$ cat config.mk
export PLATFORM = asap7
export DESIGN_NAME = pipe_ctrl
export DESIGN_NICKNAME = d
export VERILOG_FILES = /design/src/rtl/pipe_ctrl.sv
export SDC_FILE = /design/constraint.sdc
export NUM_CORES = 1
export LEC_CHECK = 0
export BUFFER_PORTS_ARGS = -buffer_cell BUFx2_ASAP7_75t_R
export CAP_MARGIN = 20
export CORE_ASPECT_RATIO = 1.2
export CORE_MARGIN = 2
export CORE_UTILIZATION = 46
export CORNER = TC
export DETAILED_ROUTE_END_ITERATION = 8
export PLACE_DENSITY = 0.74
export SLEW_MARGIN = 5
export SYNTH_ARGS = -nofsm -noshare
export SYNTH_HDL_FRONTEND = slang
export SYNTH_SLANG_ARGS = --single-unit
$ cat constraint.sdc
# times in ps, capacitances in fF
create_clock -name clk -period 620 [get_ports clk]
set_input_delay 62 -clock clk [delete_from_list [all_inputs] [get_ports clk]]
set_output_delay 62 -clock clk [all_outputs]
set_load 5 [all_outputs]
$ cat src/rtl/pipe_ctrl.sv
// pipe_ctrl: valid/allowin handshake controller for a linear pipeline.
//
// A payload enters stage 0 (youngest) and walks one stage per clock toward
// stage STAGES-1 (oldest), leaving through the out_* port. A stall on a stage
// holds it and everything younger; a flush kills a stage and everything
// younger. retire_cnt counts payloads consumed downstream.
//
// Ports
//   clk          single clock, rising edge
//   reset        asynchronous active-high reset
//   in_valid     upstream offers in_data to stage 0
//   in_data      payload offered to stage 0
//   in_ready     stage 0 accepts in_data this cycle
//   stall        per-stage hold request (bit i: stage i not ready to go)
//   flush        per-stage kill (bit i: invalidate stages 0..i)
//   out_valid    oldest stage holds a payload ready to leave
//   out_data     oldest stage payload
//   out_ready    downstream consumes out_data this cycle
//   stage_valid  valid bit of every stage
//   stage_data   payloads, stage i at [i*WIDTH +: WIDTH]
//   retire_cnt   payloads consumed at the output, wraps at 2^32

module pipe_ctrl #(
    parameter int STAGES = 5,
    parameter int WIDTH  = 32
) (
    input  logic                      clk,
    input  logic                      reset,
    input  logic                      in_valid,
    input  logic [WIDTH-1:0]          in_data,
    output logic                      in_ready,
    input  logic [STAGES-1:0]         stall,
    input  logic [STAGES-1:0]         flush,
    output logic                      out_valid,
    output logic [WIDTH-1:0]          out_data,
    input  logic                      out_ready,
    output logic [STAGES-1:0]         stage_valid,
    output logic [STAGES*WIDTH-1:0]   stage_data,
    output logic [31:0]               retire_cnt
);

    logic [STAGES-1:0] valid_q;
    logic [WIDTH-1:0]  data_q [STAGES];
    logic [31:0]       retire_q;

    logic [STAGES-1:0] ready_go;
    logic [STAGES:0]   allowin;
    logic [STAGES-1:0] kill;

    // allowin ripples from the output back toward stage 0.
    always_comb begin
        ready_go        = ~stall;
        allowin         = '0;
        allowin[STAGES] = out_ready;
        for (int i = STAGES - 1; i >= 0; i--) begin
            allowin[i] = !valid_q[i] | (ready_go[i] & allowin[i+1]);
        end
    end

    // kill[i] is set when any flush bit at or above i is set, so several
    // flush bits behave exactly like the highest one.
    always_comb begin
        kill           = '0;
        kill[STAGES-1] = flush[STAGES-1];
        for (int i = STAGES - 2; i >= 0; i--) begin
            kill[i] = kill[i+1] | flush[i];
        end
    end

    assign in_ready  = allowin[0] & ~(|flush);
    assign out_valid = valid_q[STAGES-1] & ready_go[STAGES-1];
    assign out_data  = data_q[STAGES-1];

    always_ff @(posedge clk or posedge reset) begin
        if (reset) begin
            valid_q  <= '0;
            retire_q <= '0;
            for (int i = 0; i < STAGES; i++) begin
                data_q[i] <= '0;
            end
        end else begin
            // Consume is judged on pre-flush state, so a flush of the oldest
            // stage never swallows a retire that happened in the same cycle.
            if (out_valid && out_ready) begin
                retire_q <= retire_q + 32'd1;
            end

            if (kill[0]) begin
                valid_q[0] <= 1'b0;
            end else if (in_valid && in_ready) begin
                valid_q[0] <= 1'b1;
                data_q[0]  <= in_data;
            end else if (allowin[0]) begin
                valid_q[0] <= 1'b0;
            end

            for (int i = 1; i < STAGES; i++) begin
                if (kill[i]) begin
                    valid_q[i] <= 1'b0;
                end else if (allowin[i]) begin
                    // A stage killed while moving forward hands on a bubble.
                    valid_q[i] <= valid_q[i-1] & ready_go[i-1] & ~kill[i-1];
                    data_q[i]  <= data_q[i-1];
                end
            end
        end
    end

    assign retire_cnt  = retire_q;
    assign stage_valid = valid_q;

    always_comb begin
        stage_data = '0;
        for (int i = 0; i < STAGES; i++) begin
            stage_data[i*WIDTH +: WIDTH] = data_q[i];
        end
    end

endmodule

Yosys cells after proc, flatten, opt, wreduce, memory -nomap -nowiden
Index checks and enable logic that the tools add are counted. Widths: inputs -> output; s select.

Register bits after elaboration: 197. Input port bits: 46. Output and inout bits: 231. Word-level logic and storage cells: 72.

Add/sub/neg operators: 1. Mux-type cells: 11. Bitwise logic cells: 31. Reductions and logical operators: 18.

Operators with widths (number): $add 32x1->32 const B (1); $and 1x1->1 (15); $mux 1 (11); $reduce_and 2->1 (5); $or 1x1->1 (9); $reduce_bool 2->1 (4); $not 1->1 (6); $logic_not 1->1 (5); $not 5->5 (1); $reduce_or 5->1 (1); $reduce_bool 3->1 (1); $logic_and 1x1->1 (2).

Logic depth before layout (Yosys ltp)
Gate-level depths: netlist of run 1.

Depth in word-level cells: 15. Gate-level depth with buffers: 7. Gate-level depth less buffers: 5.

Worst setup path after synthesis of run 1
Ideal clock, no wire load.

Path type: register to output. From: reg valid_q[3] (netlist: stage_valid[3]). To: out in_ready. Arrival time: 269.0 ps. Required time: 558.0 ps. Setup slack: 289.0 ps. Cell stages (with the launch flop): 7. Path buffers: 2. Path through: DFFASRHQNx1 -> INVx1 -> OA211x2 -> OA211x2 -> BUFx2 -> BUFx2 -> NOR2x1.

Longest elaborated chain between the ends: 9.

Ends and longest elaborated chain: start, declared (RTL line 42) `logic [STAGES-1:0] valid_q;`; start signal, assigned by index (RTL line 102) `valid_q[i] <= valid_q[i-1] & ready_go[i-1] & ~kill[i-1];`; $logic_not 1->1 (RTL line 56) `allowin[i] = !valid_q[i] | (ready_go[i] & allowin[i+1]);`; $or 1x1->1 (RTL line 56); $and 1x1->1 (RTL line 56); $or 1x1->1 (RTL line 56); $and 1x1->1 (RTL line 56); $or 1x1->1 (RTL line 56); $and 1x1->1 (RTL line 56); $or 1x1->1 (RTL line 56); $and 1x1->1 (RTL line 70) `assign in_ready = allowin[0] & ~(|flush);`; end, declared (RTL line 31) `output logic in_ready,`.

Every way passes these cells.

Worst setup path after layout of run 1
From: reg valid_q[3] (netlist: stage_valid[3]). To: reg data_q, in the netlist stage_data[23].

Longest elaborated chain between the ends: 11.

Ends and longest elaborated chain: $logic_not 1->1 (RTL line 56); $or 1x1->1 (RTL line 56); $and 1x1->1 (RTL line 56); $or 1x1->1 (RTL line 56); $and 1x1->1 (RTL line 56); $or 1x1->1 (RTL line 56); $and 1x1->1 (RTL line 56); $or 1x1->1 (RTL line 56); $and 1x1->1 (RTL line 70); $logic_and 1x1->1 (RTL line 90) `end else if (in_valid && in_ready) begin`; $reduce_and 2->1 (no line); end signal, assigned by index (RTL line 103) `data_q[i] <= data_q[i-1];`; end, declared (RTL line 43) `logic [WIDTH-1:0] data_q [STAGES];`.

Every way passes these cells. A chain may end at the register's enable or synchronous reset.

==> results of run 1 <==
==> routing by layer <==
metal | part of all wire [%] | vias up | track usage (%)
M1 | - | 3685 | -
M2 | 34 | 5411 | 18.3
M3 | 49 | 686 | 17.5
M4 | 13 | 158 | 4.30
M5 | 4.2 | 0 | 2.55
M6 | 0 | 0 | 0
M7 | 0 | - | 0
==> flip-flops by register name (all words and copies together), names as in the netlist <==
register and flops:
stage_data 128, out_data 32, retire_cnt 32, stage_valid 5
==> cell families (layout without fill, tap and decap cells) <==
logic type | after synthesis | in the layout
other cells | 1 | 197
simple gates | 189 | 189
xor+xnor | 29 | 29
buf+inv | 303 | 525
flops | 197 | 197
compound gates | 239 | 239
==> final cells by class <==
type	count	area, um^2
multi-input cells	457	47.2
fillers	1529	122
inverters	207	9.10
clock buffers	21	4.02
well taps	138	4.02
flip-flops and latches	197	74.7
repair buffers	286	21.1
tie cells	197	8.62
clock inverters	11	1.71
==> worst register-to-register path, stage by stage, from the launching register on <==
cell         delay (ps)
DFFASRHQNx1          65
INVx1                23
OA211x2              45
OA211x2              72
NOR3x1              141
OA21x2               62
==> stage by stage <==
stage	setup WS, ps	hold WS, ps	utilization, %	cells
5_1_grt	180	1.94	58.2	1514
3_5_place_dp	175	72.7	56.2	1479
4_1_cts	191	2.61	58.2	1514
2_1_floorplan	18.4	67.1	-	1154
6_report	193	4.45	58.2	1514
3_3_place_gp	177	70.9	56.2	1479
==> power by group through the flow <==
stage	combinational, mW	sequential, mW	clock (mW)
after floorplan	0.344	0.444	0
after global placement	0.458	0.441	0
after detailed placement	0.460	0.443	0
after CTS	0.462	0.434	0.289
after global routing	0.478	0.437	0.300
final	0.457	0.434	0.286
==> Yosys cell counts, drive strengths merged <==
cell | instances | share of area (%)
NOR3 | 2 | 0.23
DFFASRHQN | 197 | 54
OR4 | 42 | 3.1
NAND2 | 1 | 0.063
AND3 | 1 | 0.063
OA22 | 32 | 3.4
NOR2 | 10 | 0.63
AO21 | 66 | 4.2
OAI21 | 3 | 0.25
OA33 | 1 | 0.11
INV | 207 | 6.6
TIEHI | 1 | 0.032
AND2 | 3 | 0.19
OR5 | 4 | 0.34
OA21 | 133 | 9.8
BUF | 96 | 5.1
XNOR2 | 29 | 3.4
OR2 | 7 | 0.49
AO22 | 1 | 0.095
OA211 | 3 | 0.25
OR3 | 119 | 7.5
==> path summary, 6_finish.rpt <==
| kind | start | endpoint | slack [ps] | cells past startpoint |
|---|---|---|---|---|
| max | stage_valid[3] | stage_data[23] | 193 | 5 |
| min in group clk | flush[3] | stage_valid[3] | 8 | 3 |
| max reg2reg | stage_valid[3] | stage_data[23] | 193 | 5 |
| min | reset | retire_cnt[28] | 4 | 3 |
| min reg2reg | stage_valid[2] | stage_valid[3] | 69 | 2 |
| max in group asynchronous | reset | stage_data[34] | 432 | 4 |
==> tab_implementation.tex, run 1 <==
\begin{tabular}{lr}
\hline
Metric & Value \\
\hline
\multicolumn{2}{l}{\textbf{Clock tree}} \\
Hold bufs inserted after CTS & 3 \\
Clock tree from TritonCTS & done \\
Post-cts repair resize count & 0 \\
Root buffer cell & BUFx4 \\
Number of sinks driven by the clock tree & 197 \\
H-tree Lvls & 4 \\
Num CTS Buffers & 17 \\
Clock slew at the register clock pins of the worst setup and hold paths & 19 ps \\
Clk buf depth & 2 \\
Post-CTS setup buffer count & 0 \\
Clock latency at the later pin of the worst-skew pair & 88 ps \\
\multicolumn{2}{l}{\textbf{Worst setup path}} \\
Worst setup path category & reg -> reg \\
CP bufs+invs & 1 \\
Required time at the worst-slack endpoint & 686 ps \\
Data arrival time of the critical path & 493 ps \\
Critical-path top delay cell & NOR3x1 \\
Delay-heaviest family, CP & compound AO/OA/AOI/OAI gates \\
Library cell appearing most often on the critical path & OA211x2 \\
Largest driver fanout on the critical path & 35 \\
Type of destination of the critical path & register \\
Type of origin of the critical path & register \\
Worst stage delay on the critical path & 128 ps \\
Cells along the critical path & INVx1 > OA211x2 > OA211x2 > NOR3x1 > OA21x2 \\
\multicolumn{2}{l}{\textbf{Routing}} \\
Post-detailed-route wirelength per cell & 2.19 um \\
Number of nets with antenna violations after routing & 0 \\
WL M3 & 1610 um \\
Detailed-route via count & 9940 \\
DR pass1 iterations & 4 \\
Number of remaining DRC errors & 0 \\
DRT M2 WL & 1130 um \\
Initial DRC Count & 266 \\
Routed wire length & 3310 um \\
Vias per std cell & 6.57 \\
Detail Route M4 WL & 426 um \\
\multicolumn{2}{l}{\textbf{Synthesis}} \\
Register bit total from synthesis & 197 \\
Combinational family with the most area after synthesis & compound AO/OA/AOI/OAI gates \\
Post-synthesis compound-gate area fraction & 18.1\% \\
Mean area per synthesized cell & 0.144 um\^{}2 \\
Adder and majority gate portion of the synthesized area & 0\% \\
Number of warnings reported in the yosys synthesis log & 1 \\
Yosys cell types & 25 \\
Gate count after technology mapping & 958 \\
Post-synthesis sequential area ratio & 54.1\% \\
Fraction of the mapped netlist area in simple logic gates & 12.7\% \\
Cell area after synthesis & 138 um\^{}2 \\
Parity-gate share of the synthesized area counting xor and xnor cells & 3.40\% \\
\multicolumn{2}{l}{\textbf{Placed design}} \\
Cell Area, Placed & 164 um\^{}2 \\
Weighted congestion reported at the end of routability-driven placement & 0.576 \\
Count of port buffers added during placement & 276 \\
DPL Wire Length & 2580 um \\
\multicolumn{2}{l}{\textbf{Power}} \\
Sw power & 452 uW \\
Switching Fraction & 38.4\% \\
Final Power & 1.18 mW \\
Cell internal power dissipation & 724 uW \\
Combinational fraction of design power & 38.8\% \\
Highest ir drop seen on vdd & 2.49 mV \\
LEAKAGE & 113 nW \\
Fraction of power consumed by sequential logic & 36.9\% \\
Share of power burned in the clock network & 24.3\% \\
Power density over the cells & 6910 nW/um\^{}2 \\
\multicolumn{2}{l}{\textbf{Layout}} \\
Commonest non-fill, non-tap cell in the layout & BUFx2 \\
Number of antenna cells inserted & 0 \\
Commonest non-fill, non-tap cells in the layout & BUFx2 (280), INVx1 (206), DFFASRHQNx1 (197), TIEHIx1 (197), OA21x2 (133) \\
Share of post-route cells with drive strength above 1 & 38.3\% \\
Count of nets after finishing & 1409 \\
Post-route standard cell area excluding fillers & 170 um\^{}2 \\
Layout area overhead & 23.5\% \\
\multicolumn{2}{l}{\textbf{Die}} \\
Die Area & 455 um\^{}2 \\
I/O pin count & 277 \\
Core box area & 293 um\^{}2 \\
Effective utilization at floorplan & 47.1\% \\
Y dimension of the die & 23.0 um \\
Horizontal die dimension & 19.8 um \\
Standard-cell row count & 69 \\
\multicolumn{2}{l}{\textbf{STA}} \\
Fmax & 2340 MHz \\
Final Slew Violations & 11 \\
Setup total negative slack & 0 ps \\
Setup repair after global routing missed its margin & no \\
Layout Skew & 6.54 ps \\
Count of final hold-check violations & 0 \\
Worst max-slew margin expressed relative to the limit & -0.851\% \\
Count of endpoints failing setup in the final report & 0 \\
Ratio of final minimum period to clock period & 68.9\% \\
Fin crit period & 427 ps \\
Slew of the pin with the lowest slew margin & 323 ps \\
\multicolumn{2}{l}{\textbf{Run status}} \\
Status & finished, violations left \\
Failing checks & max-slew violations \\
\multicolumn{2}{l}{\textbf{GRT}} \\
Largest net degree at the start of global routing & 163 \\
Wire length of the first global-routing pass & 5090 um \\
Overall fraction of global-route tracks in use & 8.70\% \\
Number of global-route vias before repair & 9016 \\
Aggregate global routing overflow & 0 \\
\multicolumn{2}{l}{\textbf{Min path}} \\
Type of the worst min-delay path & in -> async \\
\multicolumn{2}{l}{\textbf{Run}} \\
Count of maximum capacitance violations & 0 \\
\hline
\end{tabular}
Power figures use the tool's default switching activity.
==> run 2, diff against run 1 <==
--- a/config.mk
+++ b/config.mk
@@ -12,7 +12,7 @@
 export CORE_UTILIZATION = 46
 export CORNER = TC
 export DETAILED_ROUTE_END_ITERATION = 8
-export PLACE_DENSITY = 0.74
+export PLACE_DENSITY = 0.72
 export SLEW_MARGIN = 5
 export SYNTH_ARGS = -nofsm -noshare
 export SYNTH_HDL_FRONTEND = slang
==> constraint.sdc (replaced) <==
# times in ps, capacitances in fF
create_clock -name clk -period 440 [get_ports clk]
set_input_delay 44 -clock clk [delete_from_list [all_inputs] [get_ports clk]]
set_output_delay 44 -clock clk [all_outputs]
set_load 5 [all_outputs]
==> tab_implementation.tex, run 2 (synthesized netlist as in run 1, its figures left out) <==
\begin{tabular}{lr}
\hline
Metric & Value \\
\hline
\multicolumn{2}{l}{\textbf{Worst setup path}} \\
Data arrival time of the critical path & 360 ps \\
Critical-path top delay cell & OA211x2 \\
Required time at the worst-slack endpoint & 396 ps \\
Largest driver fanout on the critical path & 35 \\
Library cell appearing most often on the critical path & OA211x2 \\
Cells along the critical path & INVx1 > OA211x2 > OA211x2 > NOR2x1 > BUFx2 \\
CP bufs+invs & 2 \\
Delay-heaviest family, CP & compound AO/OA/AOI/OAI gates \\
Type of destination of the critical path & primary output \\
Worst setup path category & reg -> out \\
Type of origin of the critical path & register \\
Worst stage delay on the critical path & 74 ps \\
\multicolumn{2}{l}{\textbf{Routing}} \\
Routed wire length & 3390 um \\
DRT M2 WL & 1180 um \\
Number of remaining DRC errors & 0 \\
Vias per std cell & 6.55 \\
Detailed-route via count & 10300 \\
DR pass1 iterations & 3 \\
Post-detailed-route wirelength per cell & 2.17 um \\
WL M3 & 1610 um \\
Detail Route M4 WL & 439 um \\
Top metal layer carrying routed signals & M7 \\
Initial DRC Count & 262 \\
Number of nets with antenna violations after routing & 0 \\
\multicolumn{2}{l}{\textbf{Die}} \\
Horizontal die dimension & 19.8 um \\
Effective utilization at floorplan & 47.1\% \\
Y dimension of the die & 23.0 um \\
Core box area & 293 um\^{}2 \\
I/O pin count & 277 \\
Standard-cell row count & 69 \\
Die Area & 455 um\^{}2 \\
\multicolumn{2}{l}{\textbf{Layout}} \\
Number of antenna cells inserted & 0 \\
Commonest non-fill, non-tap cells in the layout & BUFx2 (323), INVx1 (206), DFFASRHQNx1 (197), TIEHIx1 (197), OA21x2 (133) \\
Fill cell instance count of the final layout & 1627 \\
Count of nets after finishing & 1462 \\
Max FFs per register & 128 \\
Final core utilization & 59.4\% \\
Commonest non-fill, non-tap cell in the layout & BUFx2 \\
Share of post-route cells with drive strength above 1 & 40.5\% \\
Layout area overhead & 26.1\% \\
\multicolumn{2}{l}{\textbf{STA}} \\
Worst max-slew margin expressed relative to the limit & 34.5\% \\
Fin crit period & 404 ps \\
Final Slew Violations & 0 \\
Setup total negative slack & 0 ps \\
Count of endpoints failing setup in the final report & 0 \\
Fmax & 2470 MHz \\
Count of final hold-check violations & 0 \\
Ratio of final minimum period to clock period & 91.9\% \\
Minimum setup slack in the final design & 35.5 ps \\
Slew of the pin with the lowest slew margin & 210 ps \\
Setup repair after global routing missed its margin & no \\
Worst hold-check slack & 5.82 ps \\
Layout Skew & 6.58 ps \\
\multicolumn{2}{l}{\textbf{Clock tree}} \\
Num CTS Buffers & 17 \\
H-tree Lvls & 4 \\
Post-cts repair resize count & 0 \\
Clock latency at the later pin of the worst-skew pair & 88 ps \\
Clk buf depth & 2 \\
Clock tree from TritonCTS & done \\
Hold bufs inserted after CTS & 36 \\
Post-CTS setup buffer count & 0 \\
Clock slew at the register clock pins of the worst setup and hold paths & 20 ps \\
Number of sinks driven by the clock tree & 197 \\
Root buffer cell & BUFx4 \\
\multicolumn{2}{l}{\textbf{Power}} \\
Switching Fraction & 37.9\% \\
Fraction of power consumed by sequential logic & 36.6\% \\
Final Power & 1.67 mW \\
Power density over the cells & 9590 nW/um\^{}2 \\
Sw power & 633 uW \\
Share of power burned in the clock network & 24.3\% \\
LEAKAGE & 118 nW \\
Highest ir drop seen on vdd & 3.12 mV \\
Cell internal power dissipation & 1.04 mW \\
Combinational fraction of design power & 39.1\% \\
\multicolumn{2}{l}{\textbf{GRT}} \\
Wire length of the first global-routing pass & 5200 um \\
Overall fraction of global-route tracks in use & 8.88\% \\
Aggregate global routing overflow & 0 \\
Number of global-route vias before repair & 9134 \\
Largest net degree at the start of global routing & 91 \\
\multicolumn{2}{l}{\textbf{Run}} \\
Count of maximum capacitance violations & 0 \\
\multicolumn{2}{l}{\textbf{Placed design}} \\
DPL Wire Length & 2660 um \\
Count of port buffers added during placement & 276 \\
Weighted congestion reported at the end of routability-driven placement & 0.587 \\
Pre-CTS worst setup slack & 93.3 ps \\
\multicolumn{2}{l}{\textbf{Min path}} \\
Type of the worst min-delay path & in -> reg \\
\multicolumn{2}{l}{\textbf{Run status}} \\
Status & complete, no violations \\
\hline
\end{tabular}
[run 2: cell count changes in the layout (fill, tap and decap cells not counted), moves of 2 or more]
cell	change
BUFx6f	+2
BUFx3	+9
BUFx2	+43
INVx5	+2
INVx4	-2
BUFx10	+2
CKINVDCx5p33	-2
[run 2: cell type report]
class                   instances  area (um^2)  share of cell area, %
tie cells                     197         8.62                   4.95
well taps                     138         4.02                   2.31
clock buffers                  23         4.33                   2.49
multi-input cells             457         47.2                   27.1
clock inverters                 8        0.773                  0.444
flip-flops and latches        197         74.7                   42.9
repair buffers                339         25.2                   14.5
inverters                     207         9.11                   5.24
[run 2: worst register-to-register path: cells and delay by family, from the launching register on]
family | cells | stage delay [ps]
flops | 1 | 65
simple gates | 1 | 31
buf+inv | 2 | 72
compound gates | 3 | 163
[run 2: worst paths after layout]
path                                start  cells past startpoint  slack, ps             end
max                        stage_valid[3]                      5         36        in_ready
min                           in_data[27]                      3          6  stage_data[27]
max reg2reg                stage_valid[3]                      6         91  stage_data[22]
min reg2reg                stage_data[64]                      2         70  stage_data[96]
max in group asynchronous           reset                      6        282  retire_cnt[15]
min in group asynchronous           reset                      5         18    out_data[21]
[run 2: through the flow]
| stage | cells | instance area, um^2 |
|---|---|---|
| 5_1_grt | 1566 | 174 |
| 3_5_place_dp | 1490 | 166 |
| 2_1_floorplan | 1154 | 147 |
| 4_1_cts | 1557 | 173 |
| 6_report | 1566 | 174 |
| 3_3_place_gp | 1490 | 166 |
[run 2: power groups by stage]
stage | combinational, mW | clock, mW | sequential, mW
global route | 0.681 | 0.427 | 0.615
detailed placement | 0.650 | 0 | 0.624
global placement | 0.646 | 0 | 0.622
finish | 0.652 | 0.405 | 0.611
CTS | 0.656 | 0.410 | 0.612
floorplan | 0.484 | 0 | 0.623
[run 2: routing by layer]
metal  GRT usage, %  vias up
M7           0.0733        -
M6           0.0545        2
M5             2.75        2
M4             4.38      158
M3             17.5      690
M2             19.0     5618
M1                -     3791
